===== src/rtl/v_pkg.sv =====
// Shared types for the list engine and its update ingress.
// The FIFO word bundles one host update command.
package v_pkg;

    typedef logic [7:0] id_t;

    typedef enum logic [1:0] {
        CMD_INS = 2'd0,
        CMD_DEL = 2'd1,
        CMD_SET = 2'd2,
        CMD_NOP = 2'd3
    } cmd_t;

    typedef logic [15:0] key_t;
    typedef logic [7:0]  size_t;

    typedef struct packed {
        id_t   prod_id;
        cmd_t  cmd;
        key_t  key;
        size_t size;
    } upd_t;

    localparam int UPD_INGRESS_DEPTH = 8;

endpackage


===== src/rtl/v_upd_ingress_if.sv =====
// Host-side update command handshake into the ingress stage.
// The host is the master; the ingress is the slave.
interface v_upd_ingress_if;
    import v_pkg::*;

    logic  i_in_vld;
    logic  o_in_rdy;
    id_t   i_in_prod_id;
    cmd_t  i_in_cmd;
    key_t  i_in_key;
    size_t i_in_size;

    modport master (
        output i_in_vld,
        output i_in_prod_id,
        output i_in_cmd,
        output i_in_key,
        output i_in_size,
        input  o_in_rdy
    );

    modport slave (
        input  i_in_vld,
        input  i_in_prod_id,
        input  i_in_cmd,
        input  i_in_key,
        input  i_in_size,
        output o_in_rdy
    );

endinterface


===== src/rtl/v_ingress_fifo.sv =====
// Command FIFO for the update ingress: storage, pointers,
// registered level/full/empty and synchronous flush.
module v_ingress_fifo
    import v_pkg::*;
#(
    parameter int DEPTH = UPD_INGRESS_DEPTH
) (
    input  logic                       clk,
    input  logic                       rst,
    input  logic                       push,
    input  logic                       pop,
    input  logic                       flush,
    input  upd_t                       wdata,
    output upd_t                       head,
    output logic [$clog2(DEPTH+1)-1:0] level,
    output logic                       full,
    output logic                       empty
);

    localparam int AW = $clog2(DEPTH);
    localparam int LW = $clog2(DEPTH+1);

    upd_t          mem [DEPTH];
    logic [AW-1:0] wp;
    logic [AW-1:0] rp;
    logic [LW-1:0] lvl_nxt;

    assign head = mem[rp];

    always_comb begin
        lvl_nxt = level + LW'(push) - LW'(pop);
    end

    always_ff @(posedge clk) begin
        if (push) begin
            mem[wp] <= wdata;
        end
    end

    always_ff @(posedge clk or posedge rst) begin
        if (rst) begin
            wp    <= '0;
            rp    <= '0;
            level <= '0;
            full  <= 1'b0;
            empty <= 1'b1;
        end else if (flush) begin
            wp    <= '0;
            rp    <= '0;
            level <= '0;
            full  <= 1'b0;
            empty <= 1'b1;
        end else begin
            wp    <= wp + AW'(push);
            rp    <= rp + AW'(pop);
            level <= lvl_nxt;
            full  <= (lvl_nxt == LW'(DEPTH));
            empty <= (lvl_nxt == '0);
        end
    end

endmodule


===== src/rtl/v_upd_ingress.sv =====
// Update ingress: buffers host commands and issues them to the
// list engine, holding off on busy and same-id spacing hazards.
module v_upd_ingress
    import v_pkg::*;
#(
    parameter int DEPTH = UPD_INGRESS_DEPTH,
    parameter int GAP   = 0
) (
    input  logic                       clk,
    input  logic                       rst,
    v_upd_ingress_if.slave             host,
    input  logic                       i_flush,
    input  logic                       i_busy,
    output logic                       o_upd_vld_r,
    output id_t                        o_upd_prod_id_r,
    output cmd_t                       o_upd_cmd_r,
    output key_t                       o_upd_key_r,
    output size_t                      o_upd_size_r,
    output logic [$clog2(DEPTH+1)-1:0] o_level_r,
    output logic                       o_full_r,
    output logic                       o_empty_r,
    output logic [15:0]                o_stall_cnt_r
);

    logic push;
    logic issue;
    logic hazard;
    upd_t wdata;
    upd_t head;

    assign host.o_in_rdy = !o_full_r;

    assign wdata = '{prod_id: host.i_in_prod_id,
                     cmd:     host.i_in_cmd,
                     key:     host.i_in_key,
                     size:    host.i_in_size};

    assign push  = host.i_in_vld & !o_full_r & !i_flush;
    assign issue = !o_empty_r & !i_busy & !hazard & !i_flush;

    v_ingress_fifo #(.DEPTH(DEPTH)) u_fifo (
        .clk   (clk),
        .rst   (rst),
        .push  (push),
        .pop   (issue),
        .flush (i_flush),
        .wdata (wdata),
        .head  (head),
        .level (o_level_r),
        .full  (o_full_r),
        .empty (o_empty_r)
    );

    // Slot k holds the issue made k+1 cycles ago.
    if (GAP > 0) begin : g_hist
        logic [GAP-1:0] hv;
        id_t            hid [GAP];

        always_ff @(posedge clk or posedge rst) begin
            if (rst) begin
                hv <= '0;
                for (int k = 0; k < GAP; k++) hid[k] <= '0;
            end else begin
                hv[0]  <= issue;
                hid[0] <= head.prod_id;
                for (int k = 1; k < GAP; k++) begin
                    hv[k]  <= hv[k-1] & !i_flush;
                    hid[k] <= hid[k-1];
                end
            end
        end

        always_comb begin
            hazard = 1'b0;
            for (int k = 0; k < GAP; k++) begin
                if (hv[k] && (hid[k] == head.prod_id)) hazard = 1'b1;
            end
        end
    end else begin : g_no_hist
        assign hazard = 1'b0;
    end

    always_ff @(posedge clk or posedge rst) begin
        if (rst) begin
            o_stall_cnt_r <= '0;
        end else if (!o_empty_r && !i_busy && hazard
                     && (o_stall_cnt_r != 16'hFFFF)) begin
            o_stall_cnt_r <= o_stall_cnt_r + 16'd1;
        end
    end

    always_ff @(posedge clk or posedge rst) begin
        if (rst) begin
            o_upd_vld_r     <= 1'b0;
            o_upd_prod_id_r <= '0;
            o_upd_cmd_r     <= CMD_INS;
            o_upd_key_r     <= '0;
            o_upd_size_r    <= '0;
        end else begin
            o_upd_vld_r <= issue;
            if (issue) begin
                o_upd_prod_id_r <= head.prod_id;
                o_upd_cmd_r     <= head.cmd;
                o_upd_key_r     <= head.key;
                o_upd_size_r    <= head.size;
            end
        end
    end

endmodule

===== src/flat_wrapper.sv =====
// flat-port wrapper written by rule: the top's interface ports become plain ports
module v_upd_ingress_flat import v_pkg::*;
#(
    parameter int DEPTH = UPD_INGRESS_DEPTH,
    parameter int GAP   = 0
)
  (clk, rst, i_flush, i_busy, o_upd_vld_r, o_upd_prod_id_r, o_upd_cmd_r, o_upd_key_r, o_upd_size_r, o_level_r, o_full_r, o_empty_r, o_stall_cnt_r, host_i_in_vld, host_i_in_prod_id, host_i_in_cmd, host_i_in_key, host_i_in_size, host_o_in_rdy);
  v_upd_ingress_if host_i ();
  input  logic clk;
  input  logic rst;
  input  logic i_flush;
  input  logic i_busy;
  output logic o_upd_vld_r;
  output id_t o_upd_prod_id_r;
  output cmd_t o_upd_cmd_r;
  output key_t o_upd_key_r;
  output size_t o_upd_size_r;
  output logic [$clog2(DEPTH+1)-1:0] o_level_r;
  output logic o_full_r;
  output logic o_empty_r;
  output logic [15:0] o_stall_cnt_r;
  input wire logic [$bits(host_i.i_in_vld)-1:0] host_i_in_vld;
  input wire logic [$bits(host_i.i_in_prod_id)-1:0] host_i_in_prod_id;
  input wire logic [$bits(host_i.i_in_cmd)-1:0] host_i_in_cmd;
  input wire logic [$bits(host_i.i_in_key)-1:0] host_i_in_key;
  input wire logic [$bits(host_i.i_in_size)-1:0] host_i_in_size;
  output wire logic [$bits(host_i.o_in_rdy)-1:0] host_o_in_rdy;
  assign host_i.i_in_vld = host_i_in_vld;
  assign host_i.i_in_prod_id = host_i_in_prod_id;
  assign host_i.i_in_cmd = host_i_in_cmd;
  assign host_i.i_in_key = host_i_in_key;
  assign host_i.i_in_size = host_i_in_size;
  assign host_o_in_rdy = host_i.o_in_rdy;
  v_upd_ingress #(.DEPTH(DEPTH), .GAP(GAP)) u_core (.clk(clk), .rst(rst), .host(host_i), .i_flush(i_flush), .i_busy(i_busy), .o_upd_vld_r(o_upd_vld_r), .o_upd_prod_id_r(o_upd_prod_id_r), .o_upd_cmd_r(o_upd_cmd_r), .o_upd_key_r(o_upd_key_r), .o_upd_size_r(o_upd_size_r), .o_level_r(o_level_r), .o_full_r(o_full_r), .o_empty_r(o_empty_r), .o_stall_cnt_r(o_stall_cnt_r));
endmodule

===== config.mk =====
export PLATFORM = ihp-sg13g2
export DESIGN_NAME = v_upd_ingress_flat
export DESIGN_NICKNAME = d
export VERILOG_FILES = /design/src/rtl/v_pkg.sv /design/src/rtl/v_upd_ingress_if.sv /design/src/rtl/v_ingress_fifo.sv /design/src/rtl/v_upd_ingress.sv /design/src/flat_wrapper.sv
export SDC_FILE = /design/constraint.sdc
export NUM_CORES = 1
export LEC_CHECK = 0
export BUFFER_PORTS_ARGS = -buffer_cell sg13g2_buf_2
export CORE_MARGIN = 20
export CORE_UTILIZATION = 40
export CTS_CLUSTER_SIZE = 8
export DETAILED_ROUTE_END_ITERATION = 16
export PLACE_DENSITY = 0.59
export SYNTH_ARGS = -nofsm -noshare
export SYNTH_HDL_FRONTEND = slang
export SYNTH_HIERARCHICAL = 1
export SYNTH_SLANG_ARGS = --single-unit

===== constraint.sdc =====
create_clock -name clk -period 1.25 [get_ports clk]
set_input_delay 0.25 -clock clk [delete_from_list [all_inputs] [get_ports clk]]
set_output_delay 0.25 -clock clk [all_outputs]
set_load 0.05 [all_outputs]

# Word-level counts from Yosys, hierarchy flattened
# Memories as Yosys holds them, arrays and structs flattened. A register that Yosys moved wholly into a read port is not among the register bits.
# Index checks and enable logic that the tools add are counted.
# op_classes
addsub	4
mul	0
n_div	0
order_cmp	0
eq_ne	1
shifts	0
mux	7
n_bitwise	4
n_reduce_logical	5
# ops
cell	n
$add A3 B1 Y3	2
$mux W3	2
$add A4 B1 Y4	1
$and A1 B1 Y1	4
$eq A4 B4 Y1 const B	1
$logic_not A1 Y1	4
$logic_not A4 Y1	1
$mux W1	4
$mux W4	1
$sub A4 B1 Y4	1
# word_totals
register_bits	13
latchBits	0
ramBits	272
rom_bits	0
inputBits	39
output_inout_bits	58
mem_count	1
# memory_table
name	words	word_bits	read_ports	rd_ports_with_merged_regs	write_ports	line_no	rtl
u_core.u_fifo.mem	8	34	1	1	1	v_ingress_fifo.sv:23	upd_t mem [DEPTH];

# Logic depth before layout (Yosys ltp)
# Gate-level depths: netlist of run 1.
# depth
word_depth	7
depth_mapped	9
mapped_depth_nobuf	6

# By module
# The synthesis of run 1 kept the hierarchy.
# by_module_without_submodules
mod	instances	cells_each	area_per_inst_um2	seq_area_each_um2
v_ingress_fifo	1	813	24410.8	13912.8
v_upd_ingress	1	95	2665.4	1714.6

# Worst setup path after synthesis of run 1
# Ideal clock, no wire load.
# synth_timing
kind	reg2reg
from	register u_core.u_fifo.full
to	memory u_core/u_fifo/mem[3][10] (netlist bit)
setup_ns	0.122
arrival_time_ns	1.244
setup_slack_ns	-0.116
stages_incl_launch_ff	8
n_path_buf	3
period_less_slack_ns	1.366
path_cell_list	dfrbpq_1 -> nor3_1 -> buf_16 -> nand3_1 -> nor2_2 -> buf_8 -> buf_16 -> mux2_1
# synth_via
elab_chain_cells	5
# synth_rtl
item	line_no	rtl
from (decl)	v_ingress_fifo.sv:16	output logic full,
from (signal assigned)	v_ingress_fifo.sv:57	full <= (lvl_nxt == LW'(DEPTH));
$logic_not A1 Y1	v_upd_ingress.sv:38	assign push = host.i_in_vld & !o_full_r & !i_flush;
$and A1 B1 Y1 (2 in a row)	v_upd_ingress.sv:38	
net u_core.push	v_upd_ingress.sv:25	logic push;
$mux W1	v_ingress_fifo.sv:35	if (push) begin
$mux W1 (not written as such)	v_ingress_fifo.sv:36	mem[wp] <= wdata;
to (decl)	v_ingress_fifo.sv:23	
# The timed path passes the listed nets, and every way through them passes these cells.

# Final worst setup path of run 1
# layout_timing
from	register u_core.u_fifo.full
to	memory u_core/u_fifo/mem[6][0] (netlist bit)
# The elaborated chain is that of the path after synthesis.

==> flow_summary.json, run 1 <==
{
  "drc": 0,
  "grt_max_degree": 9,
  "ios": 97,
  "post-dp-hpwl_um": 33060,
  "synthFlopType": "dfrbpq_1",
  "hold_end": "u_core/u_fifo/mem[1][15]",
  "yosys_warnings": 5,
  "fin_crit_sh_pct": 93.60,
  "irDropWorstVdd_mv": 12.01,
  "reg2regPathDepth": 6,
  "synth-seq-cells": 319,
  "register_area_um2": 15630,
  "cp_cell_sequence": "nor3_2 > nor2b_2 > and3_2 > buf_8 > buf_1 > mux2_1",
  "dpl-instance-area_um2": 30150,
  "gp_congestion": 0.4868,
  "postSynthCellCount": 908,
  "swShare_pct": 18.74,
  "coreArea_um2": 66750,
  "clockBufferDepth": 3,
  "synth-simple-area-share_pct": 1.508,
  "die_h_um": 300.2,
  "layout_min_cycle_time_ns": 1.170,
  "cp_slowest_cell": "dfrbpq_2",
  "grt_pass1_wl_um": 66760,
  "fmax_mhz": 854.7,
  "wl_um": 44080,
  "io_buffers": 80,
  "worst_slew_pin_slew_ns": 0.2641,
  "power.internal_uw": 22890,
  "holdCritPathClass": "input port to register",
  "final_nets": 1386,
  "power_frac_seq_pct": 58.5,
  "synth_comb_area_leader": "multiplexers",
  "start_kind": "register",
  "drtIter0Drc": 216,
  "synth-seq-area-share_pct": 57.72,
  "grt.total_usage_pct": 6.481,
  "min-delay-start": "host_i_in_key[7]",
  "critPathCaptureType": "register",
  "p_leak_uw": 2.408,
  "synth-compound-area-share_pct": 0.2207,
  "numCtsBuffers": 49,
  "postCtsHoldBufs": 0,
  "row_count": 68,
  "clockPowerShare_pct": 28.6,
  "detail-route-antenna-nets": 0,
  "path_buf_inv": 2,
  "syn-cell-area_um2": 27080,
  "synth_cell_types": 33,
  "avgSynthCellArea_um2": 29.82,
  "synth_area_leaders": "dfrbpq_1, mux2_1, mux4_1",
  "fill_cells": 3560,
  "die_area_um2": 90110,
  "stdcell_area_um2": 32290,
  "cts_root_buf": "buf_8",
  "crit_arrival_ns": 1.36,
  "maxSlewHeadroom_pct": 89.47,
  "h-tree-depth": 3,
  "hold_depth": 2,
  "finalSetupViolations": 0,
  "status": "complete, no violations",
  "holdWs_ns": 0.1919,
  "critical_path_class": "register to register",
  "rrSetupSlack_ns": 0.08,
  "antenna_found_initial": 0,
  "hold_viol": 0,
  "final_layout_size_suffix_gt1_share_pct": 18.95,
  "p_per_area_nw_per_um2": 872.4,
  "multiInputGateArea_um2": 9415,
  "cpLargestDelayFamily": "simple AND/OR/NAND/NOR gates",
  "reg2reg_to": "u_core/u_fifo/mem[6][0]",
  "drt_pass1_iterations": 4,
  "drv_fanout": 0,
  "grt_setup_unrepaired": "true",
  "tap-cell-count": 0,
  "die_w_um": 300.2,
  "maxCapViolCount": 0,
  "final_max_slew_viol_count": 0,
  "r2r_start": "u_core/u_fifo/full",
  "p_comb_share_pct": 12.9,
  "viasPerCell": 5.695,
  "synthMuxAreaShare_pct": 32.45,
  "insertion_delay_ns": 0.31,
  "synth_top_cell_by_area": "dfrbpq_1",
  "clk_pin_slew_ns": 0.03,
  "cp_max_fo": 7,
  "cp.required_ns": 1.44,
  "cts_tree": "built",
  "synth_most_common_cell": "mux2_1",
  "initial_utilization_pct": 40.56,
  "synth_top_cell_area_share_pct": 57.72,
  "grt_overflow_total": 0,
  "clock-sinks": 319,
  "yosys.area_share.xor_xnor_pct": 0.5361,
  "power_switching_uw": 5279,
  "vias": 7666,
  "netlist_top_cells_count": "mux2_1, dfrbpq_1, mux4_1",
  "avgRoutedWirePerCell_um": 32.75,
  "grt_pass1_vias": 8913,
  "antenna_cells": 0,
  "slowest_delay_ns": 0.19,
  "fin_skew_ns": 0.009959,
  "syn_to_final_growth_pct": 19.25
}
worst register-to-register path: stages (launching register included):
cell and delay, ns:
dfrbpq_2 0.19, nor3_2 0.15, nor2b_2 0.17, and3_2 0.19
buf_8 0.10, buf_1 0.10, mux2_1 0.16
layout make-up:
type | count | area share (%)
clock buffer | 49 | 6.277
clock inverter | 1 | 0.01686
inverter | 7 | 0.1292
multi-input combinational | 467 | 29.16
sequential | 319 | 48.40
tie | 288 | 6.473
timing repair buffer | 215 | 9.541
metal layers:
layer | routed length [um] | up-vias | track usage [%] | part of all wire, %
Metal5 | 0 | - | 0 | 0
Metal2 | 23000 | 3464 | 14.92 | 52
Metal1 | - | 4196 | - | -
Metal4 | 55 | 0 | 0 | 0.12
Metal3 | 21030 | 6 | 11.33 | 48
power groups by stage:
stage,sequential (uW),combinational (uW),clock [uW]
detailed placement,16600,3670,0
global placement,16600,3650,0
global route,16600,3920,8520
floorplan,17300,1930,0
finish,16500,3640,8050
CTS,16500,3700,8180
what timing repair did:
action,CTS,global route
endpoints found under the setup margin,1,184
setup buffers,0,7
pin swaps,0,1
resized for setup,1,10
hold endpoints to repair,0,0
how the worst max path moves through the flow:
stage	slack (ns)	endpoint	start	cells past startpoint
after floorplan	0.002	u_core/u_fifo/mem[3][10]	u_core/u_fifo/full	7
after global placement	-0.12	u_core/u_fifo/mem[2][1]	host_i_in_vld	8
after detailed placement	-0.12	u_core/u_fifo/mem[2][2]	host_i_in_vld	8
after CTS	0.02	u_core/u_fifo/mem[2][6]	u_core/u_fifo/full	7
after global routing	-0.02	u_core/u_fifo/mem[2][8]	u_core/u_fifo/full	7
final	0.08	u_core/u_fifo/mem[6][0]	u_core/u_fifo/full	6
per-stage QoR:
| step | worst slack, ns | total power, uW | util (%) | setup TNS, ns | instances |
|---|---|---|---|---|---|
| 4_1_cts | 0.01658 | 28380 | 48.22 | 0 | 1339 |
| 6_report | 0.07995 | 28170 | 48.37 | 0 | 1346 |
| 3_3_place_gp | -0.1172 | 20260 | 45.17 | -16.07 | 1289 |
| 3_5_place_dp | -0.1198 | 20280 | 45.17 | -14.61 | 1289 |
| 2_1_floorplan | 0.002265 | 19240 | - | 0 | 1194 |
| 5_1_grt | -0.01717 | 29040 | 48.37 | -0.1294 | 1346 |
state kept, by name, indices dropped and copies added (netlist names):
register,flops
u_core/u_fifo/empty,1
u_core/o_upd_prod_id_r,8
u_core/o_upd_size_r,8
u_core/u_fifo/level,4
u_core/u_fifo/full,1
u_core/o_upd_cmd_r,2
u_core/o_upd_vld_r,1
u_core/u_fifo/wp,3
u_core/o_upd_key_r,16
u_core/u_fifo/mem,272
u_core/u_fifo/rp,3
cells by family (layout without fill, tap and decap cells):
| logic type | Yosys count | count (layout) |
|---|---|---|
| AO/OA/AOI/OAI | 6 | 6 |
| XOR/XNOR | 10 | 10 |
| buffers and inverters | 120 | 272 |
| flip-flops | 319 | 319 |
| multiplexers | 409 | 409 |
| other | 2 | 288 |
| AND/OR/NAND/NOR | 42 | 42 |
cells in the final DEF (no fill, tap or decap):
master / netlist / layout
inv_1: 6 / 6
nand2_1: 5 / 3
and3_1: 1 / 1
nand2_2: 1 / 3
nor2_1: 12 / 12
and2_1: 2 / 2
nor3_1: 2 / 1
inv_2: 1 / 2
nand2b_2: 1 / 1
nand4_1: 1 / 1
tiehi: 1 / 272
nand2b_1: 2 / 2
o21ai_1: 2 / 2
nor2_2: 4 / 4
dfrbpq_1: 319 / 318
buf_1: 54 / 33
and3_2: 2 / 2
nand3_1: 3 / 3
buf_4: 8 / 12
a22oi_1: 3 / 3
xnor2_1: 5 / 5
buf_16: 19 / 51
a21oi_1: 1 / 1
or4_1: 1 / 1
mux2_1: 336 / 336
xor2_1: 5 / 5
nor3_2: 2 / 3
mux2_2: 5 / 5
buf_2: 9 / 109
nor2b_2: 3 / 3
tielo: 1 / 16
buf_8: 23 / 59
mux4_1: 68 / 68
dfrbpq_2: 0 / 1
Note: power is estimated with default switching activity, not from simulation.
==> inputs of run 2 (changes only) <==
- PLACE_DENSITY: 0.59 -> 0.57
- clock period: 1.25 -> 1.1 ns (I/O delays scaled with it)
==> run 2 against run 1 <==
Against the previous run: the run now ends with setup timing unresolved; cell area increased by 3.0%; highest routed layer unchanged; routed wire length up 0.84%; setup slack lost 0.14 ns; worst hold slack got worse by 0.032 ns; total power is 14% higher; critical path depth grew 1; maximum frequency increased by 0.62%; count of clock-buffer cells in the layout is the same.
==> flow_summary.json, run 2 (synthesis results as in run 1) <==
{
  "hold_depth": 2,
  "power_frac_seq_pct": 58.3,
  "wl_metal4_um": 89,
  "antenna_found_initial": 0,
  "h-tree-depth": 3,
  "layout.cells.non_filler": 1354,
  "power_switching_uw": 6027,
  "cp_slowest_cell": "dfrbpq_2",
  "postCtsHoldBufs": 0,
  "insertion_delay_ns": 0.32,
  "numCtsBuffers": 49,
  "post-route-worst-setup-slack_ns": -0.06290,
  "post-dp-hpwl_um": 32500,
  "tns_ns": -6.321,
  "top_register": "u_core/u_fifo/mem",
  "crit_arrival_ns": 1.36,
  "finalSetupViolations": 211,
  "violations": "setup timing",
  "io_buffers": 80,
  "ios": 97,
  "dr_wl_metal3_um": 20870,
  "cts_tree": "built",
  "slowest_delay_ns": 0.18,
  "maxSlewHeadroom_pct": 88.72,
  "clock-sinks": 319,
  "wl_metal2_um": 23490,
  "swShare_pct": 18.78,
  "viasPerCell": 5.640,
  "drt_pass1_iterations": 4,
  "row_count": 68,
  "antenna_cells": 0,
  "clockBufferDepth": 3,
  "wl_um": 44450,
  "gp_congestion": 0.4790,
  "p_leak_uw": 2.381,
  "final_max_slew_viol_count": 0,
  "layout_min_cycle_time_ns": 1.163,
  "die_h_um": 300.2,
  "worst_slew_pin_slew_ns": 0.2828,
  "p_comb_share_pct": 13.1,
  "drtIter0Drc": 280,
  "final_layout_size_suffix_gt1_share_pct": 20.01,
  "grt_overflow_total": 0,
  "clk_pin_slew_ns": 0.03,
  "drc": 0,
  "status": "finished with violations",
  "power.internal_uw": 26070,
  "initial_utilization_pct": 40.56,
  "cp_cell_sequence": "nor3_2 > nor2b_2 > nand2_2 > nor2_2 > buf_8 > buf_1 > mux2_1",
  "path_buf_inv": 2,
  "grt_max_degree": 9,
  "holdCritPathClass": "input port to register",
  "grt_setup_unrepaired": "true",
  "cpLargestDelayFamily": "simple AND/OR/NAND/NOR gates",
  "p_per_area_nw_per_um2": 964.9,
  "largest_register_ffs": 272,
  "fin_skew_ns": 0.008779,
  "register_area_um2": 15630,
  "coreArea_um2": 66750,
  "cts_root_buf": "buf_8",
  "layout_commonest_cell": "mux2_1",
  "cp_max_fo": 7,
  "detail-route-antenna-nets": 0,
  "die_area_um2": 90110,
  "layout_common_cells": "mux2_1, dfrbpq_1, tiehi",
  "clockPowerShare_pct": 28.6,
  "fill_cells": 3464,
  "cp.required_ns": 1.30,
  "die_w_um": 300.2,
  "start_kind": "register",
  "multiInputGateArea_um2": 9426,
  "fmax_mhz": 859.9,
  "critical_path_class": "register to register",
  "final_nets": 1394,
  "cp.depth": 7,
  "syn_to_final_growth_pct": 22.87,
  "maxCapViolCount": 0,
  "tap-cell-count": 0,
  "reg_top3": "u_core/u_fifo/mem: 272 flops, u_core/o_upd_key_r: 16 flops",
  "vias": 7636,
  "place_inst": 1292,
  "hold_viol": 0,
  "drv_fanout": 0,
  "grt_pass1_vias": 8869,
  "reg2regPathDepth": 7,
  "grt_pass1_wl_um": 66730,
  "avgRoutedWirePerCell_um": 32.83,
  "fin_crit_sh_pct": 105.7,
  "irDropWorstVdd_mv": 9.995,
  "critPathCaptureType": "register",
  "grt.total_usage_pct": 6.477
}
-- run 2: changes by cell type in the layout (fill, tap and decap cells not counted), sizes merged --
| cell | change |
|---|---|
| buf | +8 |
-- run 2: stage by stage --
stage | instance area (um^2) | total power, uW | setup slack [ns] | utilization [%] | hold WS [ns]
after floorplan | 29260 | 21870 | -0.07850 | - | 0.2985
after CTS | 32830 | 32330 | -0.1027 | 49.18 | 0.1192
after global routing | 33270 | 33090 | -0.1508 | 49.84 | 0.1190
after global placement | 30300 | 23000 | -0.2215 | 45.40 | 0.3077
final | 33270 | 32100 | -0.06290 | 49.84 | 0.1596
after detailed placement | 30310 | 23030 | -0.4643 | 45.41 | 0.3085
-- run 2: final cells by class --
type	count	area share [%]
Multi-Input combinational cell	467	28.33
Sequential cell	319	46.99
Inverter	7	0.1363
Timing Repair Buffer	223	12.15
Tie cell	288	6.283
Clock inverter	1	0.01636
Clock buffer	49	6.092
-- run 2: worst register-to-register path, stage delays in order (launching register included) --
cell and delay [ns]:
dfrbpq_2 0.18, nor3_2 0.13, nor2b_2 0.18, nand2_2 0.06, nor2_2 0.09, buf_8 0.13, buf_1 0.11, mux2_1 0.16
-- run 2: power by group through the flow --
stage / Clock, uW / Sequential, uW / Combinational (uW)
after floorplan: 0 / 19700 / 2200
after global placement: 0 / 18800 / 4160
after detailed placement: 0 / 18900 / 4180
after CTS: 9330 / 18700 / 4260
after global routing: 9710 / 18900 / 4520
final: 9190 / 18700 / 4200
-- run 2: timing repair --
item	in CTS	in global routing
resized for setup	37	31
setup endpoints to repair	279	287
setup buffers	4	8
endpoints found under the hold margin	0	0
pin swaps	4	1
-- run 2: worst paths after layout --
check	start	endpoint	slack (ns)
worst min-delay path	host_i_in_key[8]	u_core/u_fifo/mem[4][16]	0.16
worst min register to register	u_core/o_upd_key_r[1]	u_core/o_upd_key_r[1]	0.31
max in group asynchronous	rst	u_core/o_upd_vld_r	0.64
worst max register to register	u_core/u_fifo/full	u_core/u_fifo/mem[2][33]	-0.06
worst max-delay path	u_core/u_fifo/full	u_core/u_fifo/mem[2][33]	-0.06
min in group asynchronous	rst	u_core/o_upd_size_r[6]	0.24
-- run 2: layer usage --
layer   global-route usage [%]  part of all wire, %  vias to the layer above
Metal1                       -                    -                     4206
Metal2                   15.10                   53                     3408
Metal3                   11.17                   47                       22
Metal4                       0                 0.20                        0
Metal5                       0                    0                        -
==> inputs of run 3 (changes only) <==
- clock period: 1.1 -> 1.2 ns (I/O delays scaled with it)
==> run 3 against run 2 <==
Against the previous run: the run now ends clean; cell count decreased by 0.22%; sequential power fell by 9%; combinational power down 9.5%; setup slack improved by 0.069 ns; critical path depth unchanged; largest cell class unchanged; largest power group unchanged; highest routed layer unchanged.
==> flow_summary.json, run 3 (synthesis results as in run 1) <==
{
  "status": "complete, no violations",
  "layout_min_cycle_time_ns": 1.194,
  "drt_pass1_iterations": 4,
  "holdWs_ns": 0.1836,
  "wl_metal4_um": 207,
  "layout_commonest_cell": "mux2_1",
  "clockBufferDepth": 3,
  "vias": 7678,
  "final_layout_size_suffix_gt1_share_pct": 18.73,
  "final_max_slew_viol_count": 0,
  "register_area_um2": 15630,
  "cp.depth": 7,
  "syn_to_final_growth_pct": 21.06,
  "reg2reg_to": "u_core/u_fifo/mem[6][10]",
  "fmax_mhz": 837.7,
  "wl_um": 43770,
  "fin_skew_ns": 0.007421,
  "row_count": 68,
  "place_inst": 1279,
  "die_h_um": 300.2,
  "finalPower_uw": 29340,
  "drc": 0,
  "grt_setup_unrepaired": "true",
  "insertion_delay_ns": 0.31,
  "fill_cells": 3527,
  "clk_pin_slew_ns": 0.03,
  "holdCritPathClass": "input port to register",
  "layout.cells.non_filler": 1351,
  "slowest_delay_ns": 0.20,
  "viasPerCell": 5.683,
  "numCtsBuffers": 49,
  "hold_viol": 0,
  "fin_crit_sh_pct": 99.48,
  "cp.required_ns": 1.38,
  "layout_common_cells": "mux2_1, dfrbpq_1, tiehi",
  "cp-startpoint": "u_core/u_fifo/full",
  "utilization_pct": 49.11,
  "final_nets": 1391,
  "reg_top3": "u_core/u_fifo/mem: 272 flops, u_core/o_upd_key_r: 16 flops",
  "largest_register_ffs": 272,
  "die_w_um": 300.2,
  "worst_slew_pin_slew_ns": 0.3140,
  "cp_slowest_cell": "and3_2",
  "multiInputGateArea_um2": 9420,
  "stdcell_area_um2": 32780,
  "p_leak_uw": 2.390,
  "top_register": "u_core/u_fifo/mem",
  "start_kind": "register",
  "tap-cell-count": 0,
  "die_area_um2": 90110,
  "p_per_area_nw_per_um2": 895.2,
  "irDropWorstVdd_mv": 11.91,
  "maxSlewHeadroom_pct": 87.48,
  "initial_utilization_pct": 40.56,
  "critPathCapture": "u_core/u_fifo/mem[6][10]",
  "dr_wl_metal3_um": 20490,
  "dpl-instance-area_um2": 29950,
  "clock-sinks": 319,
  "grt.total_usage_pct": 6.366,
  "drtIter0Drc": 300,
  "path_buf_inv": 3,
  "wl_metal2_um": 23080,
  "h-tree-depth": 3,
  "ios": 97,
  "rrSetupSlack_ns": 0.006,
  "grt_overflow_total": 0,
  "cts_tree": "built",
  "critPathCaptureType": "register",
  "post-dp-hpwl_um": 32000,
  "finalSetupViolations": 0,
  "critical_path_class": "register to register",
  "grt_pass1_vias": 8680,
  "drv_fanout": 0,
  "cp_max_fo": 6,
  "io_buffers": 80,
  "antenna_found_initial": 0,
  "detail-route-antenna-nets": 0,
  "r2r_start": "u_core/u_fifo/full",
  "gp_congestion": 0.4829,
  "grt_max_degree": 9,
  "maxCapViolCount": 0,
  "antenna_cells": 0,
  "cp_cell_sequence": "nor3_2 > buf_8 > nor2b_2 > and3_2 > buf_16 > buf_1 > mux2_1",
  "avgRoutedWirePerCell_um": 32.40,
  "reg2regPathDepth": 7,
  "crit_arrival_ns": 1.38,
  "cpLargestDelayFamily": "simple AND/OR/NAND/NOR gates",
  "grt_pass1_wl_um": 65810,
  "cts_root_buf": "buf_8",
  "coreArea_um2": 66750
}
==> run 3: cell types whose count changed in the layout (fill, tap and decap cells not counted), moves of 2 or more <==
| cell | change |
|---|---|
| mux2_2 | -6 |
| mux2_1 | +6 |
| buf_4 | +4 |
| buf_16 | -9 |
| buf_2 | +2 |
| buf_8 | -9 |
| buf_1 | +9 |
==> run 3: how the worst min path moves through the flow <==
stage	to	depth (start not counted)	start	slack [ns]
finish	u_core/u_fifo/mem[4][4]	2	host_i_in_size[4]	0.18
floorplan	u_core/u_fifo/mem[4][10]	1	u_core/u_fifo/mem[4][10]	0.30
global route	u_core/u_fifo/mem[1][30]	2	host_i_in_prod_id[4]	0.14
global placement	u_core/u_fifo/mem[3][14]	1	u_core/u_fifo/mem[3][14]	0.31
CTS	u_core/u_fifo/mem[5][13]	2	host_i_in_key[5]	0.14
detailed placement	u_core/o_upd_size_r[7]	1	u_core/o_upd_size_r[7]	0.31
==> run 3: through the flow <==
stage / setup slack (ns) / TNS (ns)
2_1_floorplan: 0.004351 / 0
3_3_place_gp: -0.2077 / -26.66
3_5_place_dp: -0.2098 / -24.93
4_1_cts: -0.01391 / -0.1007
5_1_grt: -0.09650 / -7.196
6_report: 0.006295 / 0
==> run 3: power breakdown <==
| group | switching, uW | total, uW | internal (uW) |
|---|---|---|---|
| clock network | 3020 | 8410 | 5380 |
| registers | 532 | 17100 | 16600 |
| logic | 1940 | 3800 | 1860 |
| total | 5500 | 29300 | 23800 |
==> run 3: area by class of cell <==
| cell class | instances | share of cell area [%] |
|---|---|---|
| clock buffer | 49 | 6.183 |
| clock inverter | 1 | 0.01661 |
| inverter | 7 | 0.1273 |
| multi-input combinational | 467 | 28.74 |
| sequential | 319 | 47.69 |
| tie | 288 | 6.377 |
| timing repair buffer | 220 | 10.87 |
==> run 3: repair_timing <==
| action | CTS | global route |
|---|---|---|
| setup buffers | 5 | 18 |
| hold buffers | 0 | 0 |
| endpoints found under the hold margin | 0 | 0 |
| resized for setup | 7 | 39 |
| pin swaps | 2 | 2 |
| endpoints found under the setup margin | 105 | 250 |
==> run 3: layer usage <==
metal,GRT usage (%),part of all wire [%],vias up
Metal5,0,0,-
Metal4,0,0.47,0
Metal3,11.08,47,32
Metal2,14.71,53,3443
Metal1,-,-,4203
